===== src/rtl/spm_arb_pkg.sv =====
// Shared definitions for the bit-serial multiply arbiter: FSM state encoding,
// operand/product widths and the requester-id width helper.
package spm_arb_pkg;

  localparam int OP_W   = 8;
  localparam int PROD_W = 2 * OP_W;

  typedef enum logic [2:0] {
    ST_IDLE = 3'd0,
    ST_CLR  = 3'd1,
    ST_LOAD = 3'd2,
    ST_RUN  = 3'd3,
    ST_RESP = 3'd4
  } state_e;

  // Width of a requester id; never narrower than one bit.
  function automatic int id_w(input int n);
    return (n <= 2) ? 1 : $clog2(n);
  endfunction

endpackage


===== src/rtl/spm_arb_picker.sv =====
// Combinational one-hot grant. Searches req_valid_i circularly starting at
// ptr_i; with ptr_i held at zero this is plain lowest-index-wins priority.
module spm_arb_picker
  import spm_arb_pkg::*;
#(
  parameter int N_REQ = 4,
  parameter int ID_W  = id_w(N_REQ)
) (
  input  logic [N_REQ-1:0] valid_i,
  input  logic [ID_W-1:0]  ptr_i,
  output logic [N_REQ-1:0] gnt_o,
  output logic [ID_W-1:0]  gnt_id_o
);

  // First valid requester at or after the pointer wins.
  always_comb begin
    logic            found;
    logic [ID_W-1:0] idx;
    found    = 1'b0;
    idx      = '0;
    gnt_o    = '0;
    gnt_id_o = '0;
    for (int off = 0; off < N_REQ; off++) begin
      idx = ID_W'((int'(ptr_i) + off) % N_REQ);
      if (!found && valid_i[idx]) begin
        found      = 1'b1;
        gnt_o[idx] = 1'b1;
        gnt_id_o   = idx;
      end
    end
  end

endmodule


===== src/rtl/spm_mult_arbiter.sv =====
// Shares one 8x8 signed bit-serial multiply engine between N_REQ requesters.
// Build option SPM_ARB_ROUND_ROBIN_EN: rotating priority (pointer moves to
// granted id + 1). Without it, lowest index wins and no pointer exists.
//
// state | meaning
// IDLE  | waiting for a request; grants and latches operands
// CLR   | engine reset pulse, clears its sticky done
// LOAD  | engine start pulse, cycle counter cleared
// RUN   | engine computing; done or timeout ends it
// RESP  | response presented until the consumer takes it
module spm_mult_arbiter
  import spm_arb_pkg::*;
#(
  parameter  int N_REQ       = 4,
  parameter  int TIMEOUT_CYC = 24,
  localparam int ID_W        = id_w(N_REQ)
) (
  input  logic                  clk_out_i,
  input  logic                  rst_i,
  input  logic [N_REQ-1:0]      req_valid_i,
  input  logic [N_REQ*OP_W-1:0] req_x_i,
  input  logic [N_REQ*OP_W-1:0] req_y_i,
  output logic [N_REQ-1:0]      req_ready_o,
  output logic                  rsp_valid_o,
  input  logic                  rsp_ready_i,
  output logic [ID_W-1:0]       rsp_id_o,
  output logic [PROD_W-1:0]     rsp_prod_o,
  output logic                  rsp_err_o,
  output logic                  busy_o,
  output logic                  eng_rst_o,
  output logic                  eng_start_o,
  output logic [OP_W-1:0]       eng_x_o,
  output logic [OP_W-1:0]       eng_y_o,
  input  logic                  eng_done_i,
  input  logic [PROD_W-1:0]     eng_prod_i
);

  localparam int CNT_W = $clog2(TIMEOUT_CYC + 1);

  state_e              state_q, state_d;
  logic [CNT_W-1:0]    cnt_q, cnt_d;
  logic [OP_W-1:0]     op_x_q, op_x_d;
  logic [OP_W-1:0]     op_y_q, op_y_d;
  logic [ID_W-1:0]     op_id_q, op_id_d;
  logic [PROD_W-1:0]   prod_q, prod_d;
  logic                err_q, err_d;
  logic [N_REQ-1:0]    gnt;
  logic [ID_W-1:0]     gnt_id;
  logic [ID_W-1:0]     rr_ptr;
  logic                grant_now;

  assign grant_now = (state_q == ST_IDLE) && (|req_valid_i) && !rst_i;

`ifdef SPM_ARB_ROUND_ROBIN_EN
  logic [ID_W-1:0] ptr_q, ptr_d;

  // Pointer advances past the winner so every requester gets a turn.
  always_comb begin
    ptr_d = ptr_q;
    if (grant_now) begin
      ptr_d = (gnt_id == ID_W'(N_REQ - 1)) ? '0 : gnt_id + 1'b1;
    end
  end

  // Pointer register.
  always_ff @(posedge clk_out_i) begin
    if (rst_i) ptr_q <= '0;
    else       ptr_q <= ptr_d;
  end

  assign rr_ptr = ptr_q;
`else
  assign rr_ptr = '0;
`endif

  spm_arb_picker #(
    .N_REQ (N_REQ),
    .ID_W  (ID_W)
  ) u_picker (
    .valid_i  (req_valid_i),
    .ptr_i    (rr_ptr),
    .gnt_o    (gnt),
    .gnt_id_o (gnt_id)
  );

  // Next-state, operand/response capture and engine strobes.
  always_comb begin
    state_d     = state_q;
    cnt_d       = cnt_q;
    op_x_d      = op_x_q;
    op_y_d      = op_y_q;
    op_id_d     = op_id_q;
    prod_d      = prod_q;
    err_d       = err_q;
    req_ready_o = '0;
    eng_start_o = 1'b0;
    eng_rst_o   = rst_i;
    case (state_q)
      ST_IDLE: begin
        if (grant_now) begin
          req_ready_o = gnt;
          op_x_d      = req_x_i[int'(gnt_id)*OP_W +: OP_W];
          op_y_d      = req_y_i[int'(gnt_id)*OP_W +: OP_W];
          op_id_d     = gnt_id;
          state_d     = ST_CLR;
        end
      end
      ST_CLR: begin
        eng_rst_o = 1'b1;
        state_d   = ST_LOAD;
      end
      ST_LOAD: begin
        eng_start_o = !rst_i;
        cnt_d       = '0;
        state_d     = ST_RUN;
      end
      ST_RUN: begin
        // done is checked first so it beats a coincident timeout
        if (eng_done_i) begin
          prod_d  = eng_prod_i;
          err_d   = 1'b0;
          state_d = ST_RESP;
        end else if (cnt_q == CNT_W'(TIMEOUT_CYC - 1)) begin
          prod_d  = '0;
          err_d   = 1'b1;
          state_d = ST_RESP;
        end else begin
          cnt_d = cnt_q + 1'b1;
        end
      end
      ST_RESP: begin
        if (rsp_ready_i) state_d = ST_IDLE;
      end
      default: state_d = ST_IDLE;
    endcase
  end

  // State and datapath registers; reset discards any response in flight.
  always_ff @(posedge clk_out_i) begin
    if (rst_i) begin
      state_q <= ST_IDLE;
      cnt_q   <= '0;
      op_x_q  <= '0;
      op_y_q  <= '0;
      op_id_q <= '0;
      prod_q  <= '0;
      err_q   <= 1'b0;
    end else begin
      state_q <= state_d;
      cnt_q   <= cnt_d;
      op_x_q  <= op_x_d;
      op_y_q  <= op_y_d;
      op_id_q <= op_id_d;
      prod_q  <= prod_d;
      err_q   <= err_d;
    end
  end

  assign rsp_valid_o = (state_q == ST_RESP);
  assign busy_o      = (state_q != ST_IDLE);
  assign rsp_id_o    = op_id_q;
  assign rsp_prod_o  = prod_q;
  assign rsp_err_o   = err_q;
  assign eng_x_o     = op_x_q;
  assign eng_y_o     = op_y_q;

endmodule

===== config.mk =====
export PLATFORM = asap7
export DESIGN_NAME = spm_mult_arbiter
export DESIGN_NICKNAME = d
export VERILOG_FILES = /design/src/rtl/spm_arb_pkg.sv /design/src/rtl/spm_arb_picker.sv /design/src/rtl/spm_mult_arbiter.sv
export SDC_FILE = /design/constraint.sdc
export NUM_CORES = 1
export LEC_CHECK = 0
export BUFFER_PORTS_ARGS = -buffer_cell BUFx2_ASAP7_75t_R
export CAP_MARGIN = 40
export CELL_PAD_IN_SITES_DETAIL_PLACEMENT = 1
export CELL_PAD_IN_SITES_GLOBAL_PLACEMENT = 1
export CORE_ASPECT_RATIO = 1.75
export CORE_MARGIN = 1
export CORE_UTILIZATION = 36
export CORNER = TC
export DETAILED_ROUTE_END_ITERATION = 12
export PLACE_DENSITY_LB_ADDON = 0.1
export SYNTH_ARGS = -nofsm -noshare
export SYNTH_HDL_FRONTEND = slang
export SYNTH_SLANG_ARGS = --single-unit

===== constraint.sdc =====
# times in ps, capacitances in fF
create_clock -name clk_out_i -period 272 [get_ports clk_out_i]
set_input_delay 40.8 -clock clk_out_i [delete_from_list [all_inputs] [get_ports clk_out_i]]
set_output_delay 40.8 -clock clk_out_i [all_outputs]
set_load 1 [all_outputs]

* After elaboration in Yosys (flattened, before gate mapping)
Index checks and enable logic that the tools add are counted.
** Storage, ports and cells
- Bits of input ports :: 88
- Logic and storage cells :: 64
- Register bits after elaboration :: 43
- Output and inout port bits :: 43
** Operators by class
- Reduce and logical (&&, ||, !) cells :: 18
- Eq/ne operators :: 10
- $add $sub $neg :: 1
- Multiplexer cells :: 26
- Shift operators :: 2
** Operator list (number)
- $shiftx A32 B6 Y8 :: 2
- $mux W16 :: 2
- $mux W3 :: 5
- $pmux W3 S5 :: 1
- $mux W4 :: 3
- $mux W5 :: 2
- $pmux W5 S2 :: 1
- $mux W1 :: 9
- $eq A3 B2 Y1 const B :: 2
- $mux W2 :: 3
- $ne A2 B2 Y1 const B :: 3
- $reduce_and A3 Y1 :: 2
- $add A5 B1 Y5 const B :: 1
- $eq A5 B5 Y1 const B :: 1
- $logic_and A1 B1 Y1 :: 5
- $logic_not A1 Y1 :: 4
- $reduce_and A2 Y1 :: 2
- $reduce_bool A2 Y1 :: 2
- $reduce_or A4 Y1 :: 1
- $eq A3 B1 Y1 const B :: 1
- $eq A3 B3 Y1 const B :: 1
- $logic_not A3 Y1 :: 1
- $ne A3 B3 Y1 const B :: 1
- $reduce_bool A3 Y1 :: 1
- $ne A2 B1 Y1 const B :: 1

* Depth between registers and ports, before layout
Gate-level depths: netlist of run 1.
- Depth in word-level cells :: 12
- Depth in mapped cells :: 7
- Mapped depth without buffers :: 5

* Hierarchy
A second synthesis of run 1 with hierarchy kept.
** Second synthesis, totals
- Cell total of the unflattened synthesis :: 347
- Area, all modules :: 39.279 um^2
** Modules (own cells, without submodules)
- spm_mult_arbiter :: cells an instance 315, area each 35.823 um^2, times used 1, seq. area each 12.539 um^2
- spm_arb_picker :: cells an instance 32, area each 3.455 um^2, times used 1, seq. area each 0.000 um^2

* Worst setup path before layout of run 1
OpenSTA, ideal clock, no wires.
- Path type :: register -> register
- Start point :: register state_q[1]
- End point :: register prod_q[5], in the netlist rsp_prod_o[5]
- Setup time :: 17.2 ps
- Path buffers :: 2
- Clock period less this slack :: 235.3 ps
- Setup slack :: 36.7 ps
- Arrival :: 218.1 ps
- Required time :: 254.8 ps
- Cell stages (with the launch flop) :: 7
- Path through :: DFFHQNx1 -> INVx1 -> AND3x2 -> BUFx4f -> BUFx3 -> AO32x1 -> AND2x2
** Between the ends
- Cells in the longest elaborated chain, start to end :: 2
** Ends and longest elaborated chain
- start, declared :: RTL line spm_mult_arbiter.sv:40 : state_e state_q, state_d;
- start signal, assigned :: RTL line spm_mult_arbiter.sv:149 : state_q <= state_d;
- $eq A3 B2 Y1 :: RTL line spm_mult_arbiter.sv:98 : case (state_q)
- $reduce_and A2 Y1 (no line)
- end signal, assigned :: RTL line spm_mult_arbiter.sv:154 : prod_q <= prod_d;
- end, declared :: RTL line spm_mult_arbiter.sv:45 : logic [PROD_W-1:0] prod_q, prod_d;
Every way passes these cells.
A chain may end at the register's enable or synchronous reset.

* Final worst setup path of run 1
- Start point :: register state_q[1]
- End point :: output req_ready_o[3]
** Between the ends
- Cells in the longest elaborated chain, start to end :: 5
** Ends and longest elaborated chain
- $logic_not A3 Y1 (*) :: RTL line spm_mult_arbiter.sv:52, spm_mult_arbiter.sv:98
- $logic_and A1 B1 Y1 (2 in series) :: RTL line spm_mult_arbiter.sv:52 : assign grant_now = (state_q == ST_IDLE) && (|req_valid_i) && !rst_i;
- $mux W4 :: RTL line spm_mult_arbiter.sv:100 : if (grant_now) begin
- $mux W4 (*) :: RTL line spm_mult_arbiter.sv:98
- end, declared :: RTL line spm_mult_arbiter.sv:23 : output logic [N_REQ-1:0] req_ready_o,
Every way passes the cells marked *; elsewhere a longest branch is shown, timed or not.

==> results of run 1 <==
-- metrics by stage --
step / total power [mW] / TNS, ps / std cells / setup WS [ps]
global route: 0.5436 / -4.859 / 540 / -3.960
finish: 0.5241 / 0 / 540 / 2.498
floorplan: 0.3697 / 0 / 312 / 36.74
CTS: 0.5287 / 0 / 539 / 0.3046
global placement: 0.4233 / 0 / 525 / 18.25
detailed placement: 0.4246 / 0 / 525 / 15.34
-- timing repair --
action,4_1_cts,5_1_grt
endpoints found under the setup margin,6,2
setup buffers,6,1
endpoints found under the hold margin,0,0
pin swaps,1,1
resized for setup,5,0
-- logic make-up after synthesis --
| kind of cell | after synthesis | share of synthesized area [%] |
|---|---|---|
| compound gates | 87 | 26.75 |
| xor+xnor | 1 | 0.4259 |
| buf+inv | 81 | 13.16 |
| flops | 43 | 33.29 |
| simple gates | 100 | 26.36 |
-- cell usage in the layout, fill, tap and decap left out, types with 2 or more instances in the layout --
cell type,count
BUFx6f,3
AO32x1,32
BUFx4,5
BUFx3,20
AND3x1,6
OA21x2,18
AND4x1,18
AND5x1,15
OAI21x1,18
NAND2x2,2
OR3x1,19
INVx1,50
AND2x4,2
AND2x2,24
OR5x1,2
AOI211x1,2
DFFHQNx2,3
INVx3,3
NAND2x1,3
AO221x1,2
BUFx2,130
DFFHQNx1,40
AO21x1,7
NOR2x1,3
OA211x2,5
-- layer usage --
metal / wire [µm] / vias up
M1: - / 1395
M2: 321 / 1733
M3: 534 / 187
M4: 83 / 74
M5: 79 / 0
M6: 0 / 0
M7: 0 / -
-- power by group --
part	internal [mW]	switching [mW]	total [mW]
sequential	0.223	0.0155	0.238
clock	0.0400	0.0617	0.102
combinational	0.102	0.0824	0.184
total	0.364	0.160	0.524
-- area by class of cell --
| type | instances | share of cell area, % |
|---|---|---|
| sequential | 43 | 25.04 |
| clock inverter | 2 | 0.2902 |
| multi-input combinational | 188 | 40.25 |
| clock buffer | 6 | 1.161 |
| timing repair buffer | 152 | 23.07 |
| inverter | 51 | 4.498 |
| tap | 98 | 5.688 |
-- worst max-delay path: stages (launching register included) --
cell,delay (ps)
DFFHQNx2,67
AND3x4,31
AND2x4,21
AND4x1,32
BUFx3,19
-- state kept, by name (all words and copies together), names as in the netlist --
register and cells:
rsp_prod_o 16, eng_x_o 8, eng_y_o 8, cnt_q 5, state_q 3, rsp_id_o 2
rsp_err_o 1
-- worst paths after layout --
check                                   start             end  slack (ps)  cells after the start
worst max-delay path               state_q[1]  req_ready_o[3]           2                      4
worst min register to register      rsp_err_o       rsp_err_o          60                      1
worst max register to register       cnt_q[2]        cnt_q[1]          30                      5
worst min-delay path            eng_prod_i[2]   rsp_prod_o[2]          21                      3
==> impl_metrics.toml, run 1 <==
[grt]
grt-ovfl-total = 0
grt_pass1_wl_um = 1646
grt_max_degree = 33
busiest_layer = "M3"
track_usage_pct = 8.265
m4_usage_pct = 3.320
use_m2_pct = 13.86
grt_pass1_vias = 3580
grt.m3_usage_pct = 18.52

[clock_network]
cts_root_buf = "BUFx4"
cts.sinks = 43
clkLatencyLatePin_ps = 57
clkTransAtPathRegs_ps = 25
cts_buffers = 5
cts.path.max_buffers = 2
holdBufCountCts = 0
cts_tree = "done"
cts_max_level = 2

[synth]
postSynthCellCount = 312
synth_area_leader_cell = "DFFHQNx1"
avgSynthCellArea_um2 = 0.1207
yosys_register_bits = 43
ys_top_cells_by_area = "DFFHQNx1 33%, AO32x1 9.9%, AND2x2 5.8%, INVx1 5.8%, OAI21x1 5.6%"
synth_cell_types = 35
syn_area_um2 = 37.66
async_reset_ff_share_pct = 0
ys.flop_type = "DFFHQNx1"
yosysMostFrequentCell = "INVx1"
netlist_top_cells_count = "50 x INVx1, 43 x DFFHQNx1, 32 x AO32x1"
synth_top_area_share_pct = 33.29
synth_warnings = 1
synth_nets = 400
ys_seq_area_share_pct = 33.29

[sta]
period_needed_ps = 269.5
rsz0062_at_grt = "true"
maxSlewViolCount = 0
fin_skew_ps = 3.529
setup_viol = 0
final_hold_viol_count = 0
tightest_slew_ps = 101.6
maxSlewHeadroom_pct = 68.24
fin_crit_sh_pct = 99.08
worst_hold_slack_ps = 21.18
fmax_mhz = 3711

[power_and_ir_drop]
p_leak_nw = 43.70
p_per_area_mw_per_mm2 = 10430
vdd_drop_max_mv = 2.720

[detailed_routing]
routed_wl_um = 1018
avgRoutedWirePerCell_um = 1.885
drt_iter0_drc = 66
dr.pass1.iters = 4
drtAntennaViolNets = 0
drc = 0
viasPerCell = 6.276
vias = 3389

[layout]
fin_nets = 529
area_growth_pct = 33.41
drive_gt1_share_pct = 50.23
multiInputGateArea_um2 = 20.22
diodes = 0
final-seq-area_um2 = 12.58
stdcell_area_um2 = 50.24
utilization_pct = 49.53
nFillCells = 799

[die]
die_area_um2 = 151.1
core_area_um2 = 101.4
initial_core_util_pct = 37.12
row_count = 49
chipHeight_um = 15.53
die_w_um = 9.731
pin_count = 131

[run_status]
status = "finished, final reports clean"

[place]
place_area_um2 = 48.78
port_buffers = 130
dp_hpwl_um = 827.7
gp_congestion = 0.5630

[worst_setup_path]
worst_setup_path_end_kind = "primary output"
critical_path_class = "register to primary output"
required_ps = 231
worst-path-max-fanout = 5
start_kind = "register"
cp.arrival_ps = 229

[run]
max_cap_viol_count = 0

[worst_hold_path]
hold_class = "input pin to register"
(Power assumes the default switching activity.)
==> run 2: changes to the inputs <==
--- a/config.mk
+++ b/config.mk
@@ -5,13 +5,14 @@
 export SDC_FILE = /design/constraint.sdc
 export NUM_CORES = 1
 export LEC_CHECK = 0
+export ABC_AREA = 1
 export BUFFER_PORTS_ARGS = -buffer_cell BUFx2_ASAP7_75t_R
 export CAP_MARGIN = 40
 export CELL_PAD_IN_SITES_DETAIL_PLACEMENT = 1
 export CELL_PAD_IN_SITES_GLOBAL_PLACEMENT = 1
 export CORE_ASPECT_RATIO = 1.75
 export CORE_MARGIN = 1
-export CORE_UTILIZATION = 36
+export CORE_UTILIZATION = 38
 export CORNER = TC
 export DETAILED_ROUTE_END_ITERATION = 12
 export PLACE_DENSITY_LB_ADDON = 0.1
==> run 2 against run 1 <==
Net effect: first-iteration DRC count decreased by 32%; final area increased by 14%; register-to-register slack got worse by 16 ps; area after synthesis increased by 17%; largest cell class unchanged; highest routed layer unchanged.
==> impl_metrics.toml, run 2 <==
[synth]
netlist_top_cells_count = "70 x INVx1, 59 x AOI21x1, 47 x NAND2x1"
synth_top_area_share_pct = 28.51
ys.flop_type = "DFFHQNx1"
yosys_register_bits = 43
synthAdderAreaFrac_pct = 0
yosysMostFrequentCell = "INVx1"
ys_seq_area_share_pct = 28.51
synth_comb_area_leader = "compound AO/OA/AOI/OAI gates"
synth_nets = 473
synth_area_leader_cell = "DFFHQNx1"
async_reset_ff_share_pct = 0
synth_cell_types = 28
synth_xor_area_share_pct = 0.7292
ys_top_cells_by_area = "DFFHQNx1 29%, AOI21x1 16%, NAND2x1 9.3%, INVx1 7.0%, OAI21x1 5.6%"
avgSynthCellArea_um2 = 0.1143
syn_area_um2 = 43.99
synth_compound_area_share_pct = 30.79
synth_warnings = 1
synth_simple_gate_area_share_pct = 26.45
postSynthCellCount = 385

[detailed_routing]
routed_wl_um = 1016
drt-m2-wl_um = 337
viasPerCell = 5.492
drtAntennaViolNets = 0
drc = 0
m4_length_um = 72
drt_iter0_drc = 45
route.m3.wl_um = 533
vias = 3438
dr.pass1.iters = 3
avgRoutedWirePerCell_um = 1.623

[sta]
setup_viol = 0
worst_hold_slack_ps = 17.68
maxSlewHeadroom_pct = 68.16
fmax_mhz = 3692
maxSlewViolCount = 0
final_hold_viol_count = 0
fin_crit_sh_pct = 99.59
period_needed_ps = 270.9
fin_skew_ps = 4.339
rsz0062_at_grt = "true"
tightest_slew_ps = 101.9

[power_and_ir_drop]
power.switching_mw = 0.1724
p_seq_share_pct = 42.1
power_frac_comb_pct = 35.1
vdd_drop_max_mv = 2.610
clockPowerShare_pct = 22.8
switching_share_pct = 33.12
p_leak_nw = 49.65
p_per_area_mw_per_mm2 = 9124
internal-power_mw = 0.3482

[layout]
fin_nets = 609
utilization_pct = 50.18
mostFrequentLayoutCells = "126 x BUFx2, 68 x INVx1, 59 x AOI21x1"
diodes = 0
area_growth_pct = 29.73
drive_gt1_share_pct = 40.80
final_common_cell = "BUFx2"
stdcell_area_um2 = 57.07
largest_register_ffs = 16

[worst_hold_path]
hp-start = "req_x_i[3]"
hold_class = "input pin to register"
hold_depth = 5
hold_path_end = "eng_x_o[3]"

[worst_setup_path]
worst_setup_path_end_kind = "primary output"
worst-path-max-fanout = 3
reg2reg_setup_slack_ps = 14
start_kind = "register"
r2r_end = "rsp_id_o[1]"
cp.arrival_ps = 230
critical_path_class = "register to primary output"
required_ps = 231
ff2ff_path_depth = 6
r2r_start = "state_q[2]"

[clock_network]
clkLatencyLatePin_ps = 57
cts.path.max_buffers = 2
holdBufCountCts = 0
cts.sinks = 43
cts_buffers = 5
cts_max_level = 2
cts_tree = "done"
cts_root_buf = "BUFx4"
clkTransAtPathRegs_ps = 25

[die]
core_area_um2 = 113.7
die_area_um2 = 164.5
row_count = 52
die_w_um = 10.13
initial_core_util_pct = 38.68
pin_count = 131
chipHeight_um = 16.23

[run]
max_cap_viol_count = 0

[grt]
grt_pass1_wl_um = 1671
grt_pass1_vias = 3820
track_usage_pct = 7.851
grt_max_degree = 34
grt-ovfl-total = 0

[place]
dp_hpwl_um = 871.2
place_area_um2 = 55.62
gp_congestion = 0.5734
port_buffers = 130

[run_status]
status = "finished, final reports clean"
## run 2: cell families (layout without fill, tap and decap cells)
logic type | count (synthesis) | after routing
compound gates | 123 | 123
simple gates | 120 | 120
buf+inv | 97 | 234
flops | 43 | 43
xor+xnor | 2 | 2
## run 2: layout make-up
class / instances / area (µm²)
fill: 883 / 56.66
multi-input combinational: 245 / 25.50
sequential: 43 / 12.55
timing repair buffer: 149 / 11.49
inverter: 77 / 3.587
tap: 104 / 3.033
clock buffer: 7 / 0.8311
clock inverter: 1 / 0.07290
## run 2: worst max path at each step
stage,start,to,depth (start not counted)
6_report,state_q[2],req_ready_o[3],5
3_5_place_dp,state_q[0],eng_y_o[1],6
5_1_grt,state_q[2],req_ready_o[2],5
2_1_floorplan,state_q[0],eng_x_o[5],7
4_1_cts,state_q[2],eng_start_o,5
3_3_place_gp,req_valid_i[0],rsp_id_o[1],8
## run 2: what timing repair did
action	4_1_cts	5_1_grt
setup endpoints to repair	6	6
resized for setup	3	4
setup buffers	2	3
cloned	0	0
pin swaps	1	3
## run 2: critical path, cell delays in order, from the launching register on
cell and delay (ps):
DFFHQNx1 72, NAND2x2 15, NOR2x1 17, AND2x4 24, AND3x1 26, BUFx3 18
## run 2: per-stage QoR
stage | setup TNS [ps] | worst slack [ps] | std cells | power (mW)
floorplan | 0 | 19.23 | 385 | 0.3520
detailed placement | 0 | 7.380 | 613 | 0.4055
CTS | -0.6896 | -0.6896 | 623 | 0.5220
finish | 0 | 1.119 | 626 | 0.5206
global placement | 0 | 11.66 | 613 | 0.4038
global route | -25.05 | -6.862 | 626 | 0.5403
## run 2: per-layer routing
layer / GRT usage (%) / up-vias / part of all wire [%]
M7: 0 / - / 0
M6: 0 / 0 / 0
M5: 4.017 / 0 / 7.2
M4: 2.430 / 66 / 7.1
M3: 17.60 / 153 / 52
M2: 13.81 / 1738 / 33
M1: - / 1481 / -
## run 2: power by group through the flow
stage / Combinational [mW] / Clock [mW] / Sequential (mW)
final: 0.183 / 0.119 / 0.219
after global routing: 0.194 / 0.127 / 0.220
after CTS: 0.181 / 0.121 / 0.219
after detailed placement: 0.178 / 0 / 0.228
after floorplan: 0.126 / 0 / 0.226
after global placement: 0.176 / 0 / 0.228
==> run 3: changes to the inputs <==
--- a/config.mk
+++ b/config.mk
@@ -6,7 +6,7 @@
 export NUM_CORES = 1
 export LEC_CHECK = 0
 export ABC_AREA = 1
-export BUFFER_PORTS_ARGS = -buffer_cell BUFx2_ASAP7_75t_R
+export BUFFER_PORTS_ARGS = -buffer_cell BUFx4_ASAP7_75t_R
 export CAP_MARGIN = 40
 export CELL_PAD_IN_SITES_DETAIL_PLACEMENT = 1
 export CELL_PAD_IN_SITES_GLOBAL_PLACEMENT = 1
==> run 3 against run 2 <==
Net effect: worst hold slack improved by 8.2 ps; critical endpoint is now req_ready_o[2]; first-iteration DRC count fell by 47%; maximum frequency rose by 0.42%; highest routed layer unchanged; largest power group unchanged.
==> impl_metrics.toml, run 3 (synthesis gave the netlist of run 2 again) <==
[sta]
rsz0062_at_grt = "true"
fin_ws_ps = 2.263
tightest_slew_ps = 100.3
fin_crit_sh_pct = 99.17
maxSlewViolCount = 0
fmax_mhz = 3707
maxSlewHeadroom_pct = 68.65
final_hold_viol_count = 0
setup_viol = 0
fin_skew_ps = 4.165
setup_tns_ps = 0
period_needed_ps = 269.7

[worst_setup_path]
start_kind = "register"
critical-path-max-stage-delay_ps = 70
cp.arrival_ps = 229
ff2ff_path_depth = 7
crit_slowest_cell = "DFFHQNx1"
worst_setup_path_end_kind = "primary output"
critical_path_class = "register to primary output"
worst-path-max-fanout = 4
required_ps = 231
crit_chain = "INVx2 > NOR2x2 > AND2x4 > AND3x1 > BUFx4f"

[clock_network]
clkTransAtPathRegs_ps = 26
holdBufCountCts = 0
cts_buffers = 5
cts_tree = "done"
cts_root_buf = "BUFx4"
cts.sinks = 43
cts.path.max_buffers = 2
cts_max_level = 2
clkLatencyLatePin_ps = 58

[layout]
largest_register_ffs = 16
drive_gt1_share_pct = 41.56
mostFrequentLayoutCells = "129 x BUFx4, 68 x INVx1, 59 x AOI21x1"
area_growth_pct = 39.48
final_common_cell = "BUFx4"
diodes = 0
stdcell_area_um2 = 61.35
fin_nets = 614

[worst_hold_path]
hold_class = "input pin to register"
hold_depth = 3

[die]
row_count = 52
pin_count = 131
die_area_um2 = 164.5
die_w_um = 10.13
core_area_um2 = 113.7
chipHeight_um = 16.23
initial_core_util_pct = 38.68

[detailed_routing]
drc = 0
avgRoutedWirePerCell_um = 1.667
drtAntennaViolNets = 0
dr.pass1.iters = 3
viasPerCell = 5.540
vias = 3496
drt_iter0_drc = 24
routed_wl_um = 1052

[run_status]
status = "finished, final reports clean"

[place]
port_buffers = 130
gp_congestion = 0.5634
place_area_um2 = 59.30
pre_cts_slack_ps = 7.093
dp_hpwl_um = 895.7

[grt]
track_usage_pct = 8.239
grt-ovfl-total = 0
grt_max_degree = 26
grt_pass1_vias = 3847
grt_pass1_wl_um = 1725

[run]
max_cap_viol_count = 0

[power_and_ir_drop]
p_leak_nw = 58.15
vdd_drop_max_mv = 2.533
p_per_area_mw_per_mm2 = 8917
## run 3: cell types whose count changed in the layout (fill, tap and decap cells not counted), sizes merged
cell / before / now
BUF: 156 / 161
## run 3: worst max-delay path: cells and delay by family (launching register included)
kind / cells / cell delay (ps)
and+or+nand+nor: 3 / 63
buffers and inverters: 2 / 37
DFF: 1 / 70
## run 3: per-stage QoR
stage | hold WS [ps] | power [mW] | std cells | util (%)
after floorplan | 62.64 | 0.3520 | 385 | -
after global placement | 66.14 | 0.4249 | 613 | 52.14
after detailed placement | 66.56 | 0.4273 | 613 | 52.14
after CTS | 23.97 | 0.5465 | 626 | 53.41
after global routing | 22.12 | 0.5670 | 631 | 53.95
final | 25.83 | 0.5471 | 631 | 53.95
## run 3: repair_timing
action | in CTS | in global routing
resized for setup | 7 | 5
endpoints found under the setup margin | 6 | 24
endpoints found under the hold margin | 0 | 0
setup buffers | 5 | 5
pin swaps | 1 | 4
## run 3: routing by layer
metal	wire length [µm]	GRT usage, %
M2	335	14.62
M3	550	18.05
M4	86	2.759
M5	80	4.444
M6	0	0
M7	0	0
## run 3: power breakdown
group / total, mW / internal, mW / switching [mW]
clock network: 0.118 / 0.0569 / 0.0608
logic: 0.210 / 0.106 / 0.103
registers: 0.220 / 0.209 / 0.0102
total: 0.547 / 0.373 / 0.174
## run 3: area by class of cell
class / instances / area [µm²]
Timing Repair Buffer: 154 / 15.69
Sequential cell: 43 / 12.55
Clock buffer: 7 / 0.8311
Inverter: 77 / 3.616
Clock inverter: 1 / 0.07290
Tap cell: 104 / 3.033
Fill cell: 877 / 52.37
Multi-Input combinational cell: 245 / 25.56
## run 3: final timing paths
check                start              to  slack [ps]
min reg2reg     eng_x_o[6]      eng_x_o[6]          66
max reg2reg     state_q[0]       rsp_err_o          15
max             state_q[1]  req_ready_o[2]           2
min          eng_prod_i[7]   rsp_prod_o[7]          26
